--- src/rtl/ram_arbiter.sv ---
// Shares one single-ported RAM among N_CLIENTS request/response clients.
// Arbitration is round-robin or fixed priority, and the grant is held while the memory stalls.
module ram_arbiter #(
  parameter  int N_CLIENTS  = 2,
  parameter  int ADDR_WIDTH = 32,
  parameter  int DATA_WIDTH = 32,
  parameter  int ARB_MODE   = 1,
  localparam int BYTE_COUNT = DATA_WIDTH / 8,
  localparam int PTR_W      = (N_CLIENTS > 1) ? $clog2(N_CLIENTS) : 1
) (
  input  logic                             clk,
  input  logic                             reset,
  input  logic [N_CLIENTS-1:0]             cl_en,
  input  logic [N_CLIENTS*ADDR_WIDTH-1:0]  cl_addr,
  input  logic [N_CLIENTS*DATA_WIDTH-1:0]  cl_data_w,
  input  logic [N_CLIENTS-1:0]             cl_we,
  input  logic [N_CLIENTS*BYTE_COUNT-1:0]  cl_be,
  output logic [N_CLIENTS*DATA_WIDTH-1:0]  cl_data_r,
  output logic [N_CLIENTS-1:0]             cl_delay,
  output logic                             m_en,
  output logic [ADDR_WIDTH-1:0]            m_addr,
  output logic [DATA_WIDTH-1:0]            m_data_w,
  output logic                             m_we,
  output logic [BYTE_COUNT-1:0]            m_be,
  input  logic [DATA_WIDTH-1:0]            m_data_r,
  input  logic                             m_delay
);

  logic [PTR_W-1:0]     rr_ptr;
  logic [PTR_W-1:0]     resp_owner;
  logic [PTR_W-1:0]     win;
  logic                 resp_valid;
  logic                 lock;
  logic [N_CLIENTS-1:0] req_q;

  // Loops run from the lowest-priority candidate upward so the last hit is the winner.
  always_comb begin
    lock = resp_valid & m_delay;
    win  = '0;
    if (lock) begin
      win = resp_owner;
    end else if (ARB_MODE == 0) begin
      for (int i = N_CLIENTS - 1; i >= 0; i--) begin
        if (cl_en[i]) win = PTR_W'(i);
      end
    end else begin
      for (int k = N_CLIENTS; k >= 1; k--) begin
        if (cl_en[(int'(rr_ptr) + k) % N_CLIENTS])
          win = PTR_W'((int'(rr_ptr) + k) % N_CLIENTS);
      end
    end
  end

  always_comb begin
    m_en     = |cl_en;
    m_addr   = cl_addr[ADDR_WIDTH-1:0];
    m_data_w = cl_data_w[DATA_WIDTH-1:0];
    m_we     = cl_we[0];
    m_be     = cl_be[BYTE_COUNT-1:0];
    for (int i = 1; i < N_CLIENTS; i++) begin
      if (win == PTR_W'(i)) begin
        m_addr   = cl_addr[i*ADDR_WIDTH +: ADDR_WIDTH];
        m_data_w = cl_data_w[i*DATA_WIDTH +: DATA_WIDTH];
        m_we     = cl_we[i];
        m_be     = cl_be[i*BYTE_COUNT +: BYTE_COUNT];
      end
    end
  end

  assign cl_data_r = {N_CLIENTS{m_data_r}};

  always_comb begin
    cl_delay = '0;
    for (int i = 0; i < N_CLIENTS; i++) begin
      cl_delay[i] = req_q[i] & (~resp_valid | (resp_owner != PTR_W'(i)) | m_delay);
    end
  end

  always_ff @(posedge clk or negedge reset) begin
    if (!reset) begin
      rr_ptr     <= PTR_W'(N_CLIENTS - 1);
      resp_valid <= 1'b0;
      resp_owner <= '0;
      req_q      <= '0;
    end else begin
      resp_valid <= m_en;
      resp_owner <= win;
      req_q      <= cl_en;
      if (m_en && !lock) rr_ptr <= win;
    end
  end

endmodule

--- config.mk ---
export PLATFORM = ihp-sg13g2
export DESIGN_NAME = ram_arbiter
export DESIGN_NICKNAME = d
export VERILOG_FILES = /design/src/rtl/ram_arbiter.sv
export SDC_FILE = /design/constraint.sdc
export NUM_CORES = 1
export LEC_CHECK = 0
export BUFFER_PORTS_ARGS = -buffer_cell sg13g2_buf_2
export CAP_MARGIN = 10
export CORE_ASPECT_RATIO = 1.25
export CORE_MARGIN = 35
export CORE_UTILIZATION = 46
export CTS_CLUSTER_SIZE = 6
export DETAILED_ROUTE_END_ITERATION = 8
export PLACE_DENSITY = 0.86
export SLEW_MARGIN = 10
export SYNTH_ARGS = -nofsm -noshare
export SYNTH_HDL_FRONTEND = slang
export SYNTH_SLANG_ARGS = --single-unit
--- constraint.sdc ---
create_clock -name clk -period 1.15 [get_ports clk]
set_input_delay 0.2875 -clock clk [delete_from_list [all_inputs] [get_ports clk]]
set_output_delay 0.2875 -clock clk [all_outputs]
set_load 0.02 [all_outputs]
==> results.sh, run 1 <==
export IMPL_grt_use_total=0.0920
export IMPL_synth_seq_cells=5
export IMPL_portBuffers=214
export IMPL_post_dp_cell_area_sq_mm=0.00926
export IMPL_clock_path_buffers=2
export IMPL_synthDistinctLibCells=18
export IMPL_slowest_delay_ps=180
export IMPL_htree_levels=1
export IMPL_core_sq_mm=0.0143
export IMPL_tightest_slew_ps=174
export IMPL_cp_required_ps=860
export IMPL_grt_antenna_before_repair=0
export IMPL_rsz0062_at_grt="true"
export IMPL_drt_wl_total_mm=27.2
export IMPL_yosys_warnings=1
export IMPL_worstRegToRegCells=5
export IMPL_maxCapViolations=0
export IMPL_crit_path_top_delay_cell="dfrbpq_2"
export IMPL_leakage_nw=361
export IMPL_rows=35
export IMPL_syn_avg_cell_area_sq_um=10.4
export IMPL_finalCritPeriodShare=1.33
export IMPL_hp_class="input port to flip-flop"
export IMPL_period_needed_ps=1530
export IMPL_synth_nets=822
export IMPL_setup_slack_ps=-383
export IMPL_holdPathStages=2
export IMPL_grt_max_degree=9
export IMPL_status="finished with violations"
export IMPL_postSynthCellCount=647
export IMPL_clockRootBuffer="buf_4"
export IMPL_fp_dieH_um=205
export IMPL_cp_start_kind="flip-flop"
export IMPL_fmax_ghz=0.652
export IMPL_wl_metal3_mm=10.2
export IMPL_p_per_area_mw_per_mm2=286
export IMPL_violations="negative setup slack"
export IMPL_grt_pass1_wl_mm=38.3
export IMPL_hold_slack_ps=298
export IMPL_skew_ps=0.464
export IMPL_tapCellCount=0
export IMPL_setup_violations=69
export IMPL_drive_above_1_share=0.387
export IMPL_drv_fanout=0
export IMPL_avgViaCountPerCell=6.52
export IMPL_hold_violations=0
export IMPL_drc=0
export IMPL_finalInstanceArea_sq_mm=0.0103
export IMPL_cts_sinks=5
export IMPL_end_kind="output pin"
export IMPL_drtAntennaViolNets=0
export IMPL_peakVddDrop_uv=9940
export IMPL_netlist_area_sq_mm=0.00672
export IMPL_dieArea_sq_mm=0.0365
export IMPL_worst_setup_path_type="flip-flop to output pin"
export IMPL_slew_headroom=0.931
export IMPL_wl_per_cell_um=30.3
export IMPL_overflow=0
export IMPL_synth_seq_area_share=0.0365
export IMPL_metal4_length_mm=2.52
export IMPL_dr_pass1_iters=5
export IMPL_path_clk_slew_ps=30
export IMPL_cp_depth=8
export IMPL_clk_latency_ps=160
export IMPL_slew_violations=0
export IMPL_cp_arrival_ps=1250
export IMPL_syn_to_final_growth_pct=52.8
export IMPL_via_count=5863
export IMPL_io_pins=311
export IMPL_wl_metal2_mm=14.4
export IMPL_crit_buf_inv=5
export IMPL_start_util=0.470
export IMPL_final_nets=1075
export IMPL_cts_tree="done"
export IMPL_crit_fanout=7
export IMPL_place_gp_congestion=0.589
export IMPL_cts_inserted_buffers=3
export IMPL_crit_path_frequent_cell="buf_8"
export IMPL_crit_family="buffers and inverters"
export IMPL_n_antenna_cell=0
export IMPL_die_w_um=178
export IMPL_drt_iter0_drc=790
export IMPL_path_cells="nand2b_2 -> buf_8 -> buf_1 -> buf_8 -> buf_8 -> a221oi_1 -> nand3b_1 -> buf_2"
export IMPL_postCtsHoldBufs=0
export IMPL_grt_pass1_vias=5213
export IMPL_dp_hpwl_mm=22.8
## routing by layer
metal   global-route usage  vias up  share of wire
Metal1                   -     2749              -
Metal2               0.257     2642           0.53
Metal3               0.120      460           0.38
Metal4             0.00566       12          0.093
Metal5                   0        -         0.0012
## cell usage after synthesis
cell | n | area [sq um]
nand3_1 | 1 | 9.07
buf_1 | 79 | 573
nand4_1 | 69 | 751
inv_1 | 72 | 392
buf_16 | 1 | 45.4
o21ai_1 | 73 | 662
buf_2 | 29 | 263
nor2b_1 | 69 | 626
buf_8 | 8 | 189
nand3b_1 | 69 | 876
or2_1 | 2 | 18.1
nand2b_1 | 1 | 9.07
and2_1 | 71 | 644
buf_4 | 27 | 392
nand2_1 | 1 | 7.26
dfrbpq_1 | 5 | 245
a221oi_1 | 69 | 1000
nand2b_2 | 1 | 14.5
## worst paths after layout
check,slack [ps],endpoint,from
max in group asynchronous,790,req_q[0],reset
max reg2reg,360,rr_ptr,resp_valid
max,-380,m_be[2],rr_ptr
min reg2reg,360,rr_ptr,rr_ptr
min,300,req_q[0],cl_en[0]
min in group asynchronous,340,resp_owner,reset
## flip-flops by register name (all words and copies together) (netlist names)
signal      cells
rr_ptr          1
resp_owner      1
req_q           2
resp_valid      1
## where the power goes
| part | switching [mW] | total, mW | internal (mW) |
|---|---|---|---|
| Sequential | 0.0103 | 0.264 | 0.254 |
| Combinational | 1.16 | 2.52 | 1.36 |
| Clock | 0.0495 | 0.147 | 0.0975 |
| Total | 1.22 | 2.93 | 1.71 |
## area by class of cell
type / count / area, sq um
Timing Repair Buffer: 392 / 4950
Inverter: 72 / 394
Clock buffer: 3 / 43.5
Multi-Input combinational cell: 426 / 4620
Clock inverter: 1 / 5.44
Sequential cell: 5 / 250
Fill cell: 688 / 4020
## cells in the final DEF, fill, tap and decap left out
master / count
nor2b_1: 69
buf_8: 58
inv_1: 72
buf_4: 15
nand2_2: 1
and2_1: 70
nand4_1: 69
nand2b_2: 1
and2_2: 1
buf_16: 16
o21ai_1: 73
nand2b_1: 1
dfrbpq_1: 2
or2_1: 2
nand3b_1: 69
nand3_1: 1
buf_1: 54
buf_2: 252
a221oi_1: 69
dfrbpq_2: 3
inv_2: 1
## kinds of logic (layout without fill, tap and decap cells)
| logic type | count (synthesis) | after routing | synth area share |
|---|---|---|---|
| AO/OA/AOI/OAI | 142 | 142 | 0.248 |
| buffers and inverters | 216 | 468 | 0.276 |
| flip-flops | 5 | 5 | 0.0365 |
| AND/OR/NAND/NOR | 284 | 284 | 0.440 |
## worst reg2reg max path: cells and delay by family, from the launching register on
| family | cells | stage delay (ps) |
|---|---|---|
| AOI/OAI and AO/OA | 2 | 100 |
| buffers and inverters | 2 | 200 |
| DFF | 1 | 220 |
| and+or+nand+nor | 1 | 150 |
## timing repair
action,CTS,global route
pin swaps,17,26
gates resized for setup,60,34
setup buffers,10,10
setup endpoints to repair,71,72
## through the flow
step                setup TNS, ps  setup slack, ps   util  std cells  total power, mW
floorplan                       0             15.8      -        647             1.54
global placement           -10800             -184  0.647        875             2.29
detailed placement         -12360             -330  0.648        876             2.35
CTS                        -14840             -257  0.690        890             2.74
global route               -20400             -447  0.718        899             3.11
finish                     -15770             -383  0.718        899             2.93
No activity file was read; power rests on OpenSTA's default activity.
==> run 2, diff against run 1 <==
BUFFER_PORTS_ARGS = -buffer_cell sg13g2_buf_4   (was -buffer_cell sg13g2_buf_2)
CORE_UTILIZATION = 49   (was 46)
PLACE_DENSITY = 0.9   (was 0.86)
clock period = 1.9 ns   (was 1.15 ns; I/O delays follow)
==> run 2 against run 1 <==
  * The flow now finishes without violations
  * Sequential share of layout area rose by 0.11 points
  * Die area is 3.9% lower
  * Sequential cell count stayed put
  * Clock-buffer cell count stayed put
  * Utilization is 1.7 points higher
  * Combinational power decreased by 49%
  * Critical endpoint is now m_addr[14]
  * Largest cell class is now multi-input gates
  * Largest power group unchanged
  * Highest routed layer unchanged
==> results.sh, run 2 (synthesized netlist as in run 1, its figures left out) <==
export IMPL_die_w_um=175
export IMPL_rsz0062_at_grt="true"
export IMPL_drive_above_1_share=0.287
export IMPL_drt_iter0_drc=584
export IMPL_slew_headroom=0.928
export IMPL_max_flop_register="req_q"
export IMPL_n_antenna_cell=0
export IMPL_slew_violations=0
export IMPL_period_needed_ps=1870
export IMPL_overflow=0
export IMPL_cp_start_kind="input port"
export IMPL_post_dp_cell_area_sq_mm=0.00953
export IMPL_worst_setup_path_type="input port to output pin"
export IMPL_finalInstanceArea_sq_mm=0.00960
export IMPL_final_common_cell="buf_4"
export IMPL_grt_antenna_before_repair=0
export IMPL_power_frac_seq=0.103
export IMPL_hp_class="flip-flop to flip-flop"
export IMPL_clkPwrFrac=0.057
export IMPL_tightest_slew_ps=180
export IMPL_netSwitchingFraction=0.446
export IMPL_drc=0
export IMPL_cts_inserted_buffers=3
export IMPL_crit_family="buffers and inverters"
export IMPL_clockRootBuffer="buf_4"
export IMPL_dr_pass1_iters=5
export IMPL_start_util=0.515
export IMPL_clock_path_buffers=2
export IMPL_maxCapViolations=0
export IMPL_dieArea_sq_mm=0.0351
export IMPL_syn_to_final_growth_pct=42.9
export IMPL_power_frac_comb=0.840
export IMPL_via_count=5612
export IMPL_dpl_cell_count=855
export IMPL_wl_metal2_mm=13.0
export IMPL_seqCellArea_sq_um=245
export IMPL_grt_pass1_wl_mm=38.7
export IMPL_largest_register_ff_count=2
export IMPL_path_cells="buf_4 -> nand2b_2 -> buf_2 -> buf_8 -> buf_2 -> a221oi_1 -> nand3b_1 -> buf_4"
export IMPL_crit_buf_inv=5
export IMPL_setup_violations=0
export IMPL_drtAntennaViolNets=0
export IMPL_clk_latency_ps=160
export IMPL_peakVddDrop_uv=3930
export IMPL_final_cells=860
export IMPL_portBuffers=214
export IMPL_cp_required_ps=1420
export IMPL_htree_levels=1
export IMPL_drv_fanout=0
export IMPL_io_pins=311
export IMPL_final_nets=1036
export IMPL_crit_path_top_delay_cell="a221oi_1"
export IMPL_grt_use_total=0.0964
export IMPL_internal_power_uw=846
export IMPL_hold_violations=0
export IMPL_metal4_length_mm=2.52
export IMPL_path_clk_slew_ps=30
export IMPL_avgViaCountPerCell=6.53
export IMPL_nFillCells=650
export IMPL_cts_sinks=5
export IMPL_cts_tree="done"
export IMPL_end_kind="output pin"
export IMPL_wl_per_cell_um=31.1
export IMPL_grt_pass1_vias=5224
export IMPL_finalCritPeriodShare=0.985
export IMPL_core_sq_mm=0.0131
export IMPL_cp_arrival_ps=1400
export IMPL_multi_input_area_sq_mm=0.00462
export IMPL_tapCellCount=0
export IMPL_dp_hpwl_mm=23.8
export IMPL_grt_max_degree=9
export IMPL_mostFrequentLayoutCells="buf_4 (219), buf_1 (110), inv_1 (73), o21ai_1 (73), and2_1 (71)"
export IMPL_p_per_area_mw_per_mm2=159
export IMPL_crit_fanout=8
export IMPL_wl_metal3_mm=11.3
export IMPL_place_gp_congestion=0.613
export IMPL_status="complete, no violations"
export IMPL_p_switching_uw=681
export IMPL_slowest_delay_ps=150
export IMPL_fp_dieH_um=201
export IMPL_postCtsHoldBufs=0
export IMPL_skew_ps=0.686
export IMPL_total_power_mw=1.53
export IMPL_leakage_nw=303
export IMPL_drt_wl_total_mm=26.8
export IMPL_fmax_ghz=0.534
export IMPL_rows=33
[run 2: changes by cell type in the layout (fill, tap and decap cells not counted), moves of 16 or more]
cell / change
buf_2: -233
buf_1: +56
buf_8: -50
buf_16: -16
buf_4: +204
[run 2: area by class of cell]
class,instances,area share
Timing Repair Buffer,353,0.447
Multi-Input combinational cell,426,0.481
Inverter,72,0.0408
Sequential cell,5,0.0255
Clock inverter,1,0.000567
Clock buffer,3,0.00454
[run 2: worst paths after layout]
check	startpoint	endpoint	slack [ps]	depth (start not counted)
min in group asynchronous	reset	req_q[1]	510	1
setup reg to reg	resp_valid	rr_ptr	780	6
max in group asynchronous	reset	req_q[0]	1360	1
hold reg to reg	rr_ptr	rr_ptr	300	2
setup / recovery	cl_en[0]	m_addr[14]	30	8
hold / removal	rr_ptr	rr_ptr	300	2
[run 2: through the flow]
stage / setup TNS [ps] / hold slack (ps) / utilization / worst slack (ps)
after global routing: -84.1 / 325 / 0.735 / -26.4
after CTS: 0 / 297 / 0.734 / 32.1
final: 0 / 299 / 0.735 / 28.9
after detailed placement: 0 / 289 / 0.730 / 38.6
after floorplan: 0 / 268 / - / 391
after global placement: 0 / 284 / 0.730 / 113
[run 2: worst min-delay path, delay by kind of cell (launching register included)]
family,cells,cell delay (ps)
DFF,1,180
AOI/OAI and AO/OA,2,80
[run 2: power groups by stage]
| stage | Combinational [mW] | Sequential [mW] | Clock, mW |
|---|---|---|---|
| 2_1_floorplan | 0.777 | 0.154 | 0 |
| 3_3_place_gp | 1.23 | 0.157 | 0 |
| 3_5_place_dp | 1.27 | 0.158 | 0 |
| 4_1_cts | 1.28 | 0.157 | 0.0871 |
| 5_1_grt | 1.38 | 0.158 | 0.0913 |
| 6_report | 1.28 | 0.157 | 0.0869 |
[run 2: per-layer routing]
metal / vias up / global-route usage / part of all wire
Metal5: - / 0 / 0.00045
Metal4: 6 / 0.00975 / 0.094
Metal3: 464 / 0.139 / 0.42
Metal2: 2466 / 0.251 / 0.48
Metal1: 2676 / - / -
[run 2: what timing repair did]
item | in CTS | in global routing
setup endpoints to repair | 0 | 10
resized for setup | 0 | 6
setup buffers | 0 | 1
==> run 3, diff against run 2 <==
ABC_AREA = 1   (was not set)
CORE_UTILIZATION = 37   (was 49)
PLACE_DENSITY = 0.89   (was 0.9)
==> run 3 against run 2 <==
  * Final cell count shrank 43%
  * Via count is 58% lower
  * Cell area shrank 34%
  * Combinational power down 26%
  * Critical path depth up 1
  * Critical path type unchanged
  * Sequential share of layout area is 1.3 points higher
==> results.sh, run 3 <==
export IMPL_grt_pass1_vias=2422
export IMPL_core_sq_mm=0.00925
export IMPL_peakVddDrop_uv=5060
export IMPL_n_antenna_cell=0
export IMPL_dr_pass1_iters=4
export IMPL_synthFlopType="dfrbpq_1"
export IMPL_period_needed_ps=1790
export IMPL_dp_hpwl_mm=15.9
export IMPL_yosys_warnings=1
export IMPL_finish_utilization=0.681
export IMPL_pre_cts_slack_ps=55.4
export IMPL_overflow=0
export IMPL_synth_top_area_cell="nand2_2"
export IMPL_synth_top_cells_by_area="nand2_2 (44%), nand3_1 (18%), buf_1 (15%), buf_16 (10%), dfrbpq_1 (6.9%)"
export IMPL_htree_levels=1
export IMPL_max_flop_register="req_q"
export IMPL_cp_arrival_ps=1310
export IMPL_wl_per_cell_um=34.5
export IMPL_mostFrequentLayoutCells="buf_4 (217), nand2_2 (142), nand3_1 (70)"
export IMPL_fmax_ghz=0.559
export IMPL_drc=0
export IMPL_rows=28
export IMPL_cts_inserted_buffers=3
export IMPL_hp_class="flip-flop to flip-flop"
export IMPL_postCtsHoldBufs=0
export IMPL_final_cells=490
export IMPL_status="complete, no violations"
export IMPL_hold_violations=0
export IMPL_synth_common_cells="nand2_2 (142), buf_1 (74), nand3_1 (70), buf_16 (8), dfrbpq_1 (5)"
export IMPL_p_per_area_mw_per_mm2=189
export IMPL_final_nets=666
export IMPL_netlist_area_sq_mm=0.00354
export IMPL_portBuffers=214
export IMPL_drtAntennaViolNets=0
export IMPL_tapCellCount=0
export IMPL_grt_max_degree=9
export IMPL_leakage_nw=264
export IMPL_syn_to_final_growth_pct=77.8
export IMPL_finalCritPeriodShare=0.941
export IMPL_post_dp_cell_area_sq_mm=0.00622
export IMPL_final_common_cell="buf_4"
export IMPL_cp_start_kind="input port"
export IMPL_synth_seq_area_share=0.0692
export IMPL_cp_required_ps=1420
export IMPL_skew_ps=1.44
export IMPL_postSynthCellCount=317
export IMPL_place_gp_congestion=0.629
export IMPL_setup_slack_ps=112
export IMPL_synth_seq_cells=5
export IMPL_crit_fanout=7
export IMPL_synth_nets=492
export IMPL_die_w_um=157
export IMPL_tns_ps=0
export IMPL_drt_iter0_drc=89
export IMPL_nFillCells=485
export IMPL_via_count=2339
export IMPL_dieArea_sq_mm=0.0282
export IMPL_clockRootBuffer="buf_4"
export IMPL_rsz0062_at_grt="false"
export IMPL_largest_register_ff_count=2
export IMPL_maxCapViolations=0
export IMPL_synthDistinctLibCells=13
export IMPL_synth_most_common_cell="nand2_2"
export IMPL_slew_headroom=0.913
export IMPL_clk_latency_ps=150
export IMPL_drt_wl_total_mm=16.9
export IMPL_drive_above_1_share=0.792
export IMPL_setup_violations=0
export IMPL_io_pins=311
export IMPL_finalInstanceArea_sq_mm=0.00629
export IMPL_cts_sinks=5
export IMPL_grt_antenna_before_repair=0
export IMPL_avgViaCountPerCell=4.77
export IMPL_worst_setup_path_type="input port to output pin"
export IMPL_cts_tree="done"
export IMPL_yosysTopAreaCellShare=0.437
export IMPL_syn_avg_cell_area_sq_um=11.2
export IMPL_grt_pass1_wl_mm=21.9
export IMPL_start_util=0.383
export IMPL_drv_fanout=0
export IMPL_clock_path_buffers=2
export IMPL_fp_dieH_um=179
export IMPL_tightest_slew_ps=218
export IMPL_slew_violations=0
export IMPL_end_kind="output pin"
export IMPL_path_clk_slew_ps=30
export IMPL_grt_use_total=0.0754
export IMPL_dpl_cell_count=483
## run 3: changes by cell type in the layout (fill, tap and decap cells not counted), sizes merged, moves of 69 or more
cell / change
a221oi: -69
and2: -71
buf: -96
nand2: +141
nand3: +69
nand3b: -69
nand4: -69
o21ai: -71
## run 3: final timing paths
check                      startpoint  cells past startpoint  slack, ps      endpoint
setup / recovery              m_delay                      9        110  m_data_w[19]
hold reg to reg                rr_ptr                      2        310        rr_ptr
max in group asynchronous       reset                      1       1360    resp_valid
min in group asynchronous       reset                      1        520    resp_owner
hold / removal                 rr_ptr                      2        310        rr_ptr
setup reg to reg               rr_ptr                      7       1070    resp_owner
## run 3: cells by family (layout without fill, tap and decap cells)
group	after synthesis	after routing	share of synthesized area
buffers and inverters	94	267	0.299
AOI/OAI and AO/OA	4	4	0.0103
DFF	5	5	0.0692
and+or+nand+nor	214	214	0.621
## run 3: cell type report
cell class	instances	area [sq um]	area share
Clock buffer	3	43.5	0.00692
Clock inverter	1	5.44	0.000865
Inverter	6	36.3	0.00577
Multi-Input combinational cell	218	2240	0.355
Sequential cell	5	245	0.0389
Timing Repair Buffer	257	3730	0.592
## run 3: report_power, final
| group | switching [mW] | internal (mW) |
|---|---|---|
| registers | 0.00373 | 0.151 |
| clock network | 0.0261 | 0.0589 |
| logic | 0.442 | 0.505 |
| total | 0.472 | 0.716 |
## run 3: metal layers
metal / routed length [um] / track usage / share of wire
Metal5: 0 / 0 / 0
Metal4: 76 / 0.00176 / 0.0045
Metal3: 7530 / 0.120 / 0.45
Metal2: 9310 / 0.187 / 0.55
## run 3: worst max-delay path, cell delays in order
cell	delay, ps
buf_4	70
nand2_2	60
inv_2	50
nand2_2	110
nand2_2	90
buf_1	220
nand2_2	90
nand2_2	40
buf_4	100
## run 3: metrics by stage
step,hold slack [ps],power (mW)
6_report,311,1.19
5_1_grt,353,1.25
4_1_cts,310,1.20
3_5_place_dp,301,1.11
3_3_place_gp,293,1.09
2_1_floorplan,279,0.702
## run 3: timing repair
action	in CTS	in global routing
resized for setup	0	3
setup endpoints to repair	0	14
setup buffers	0	3
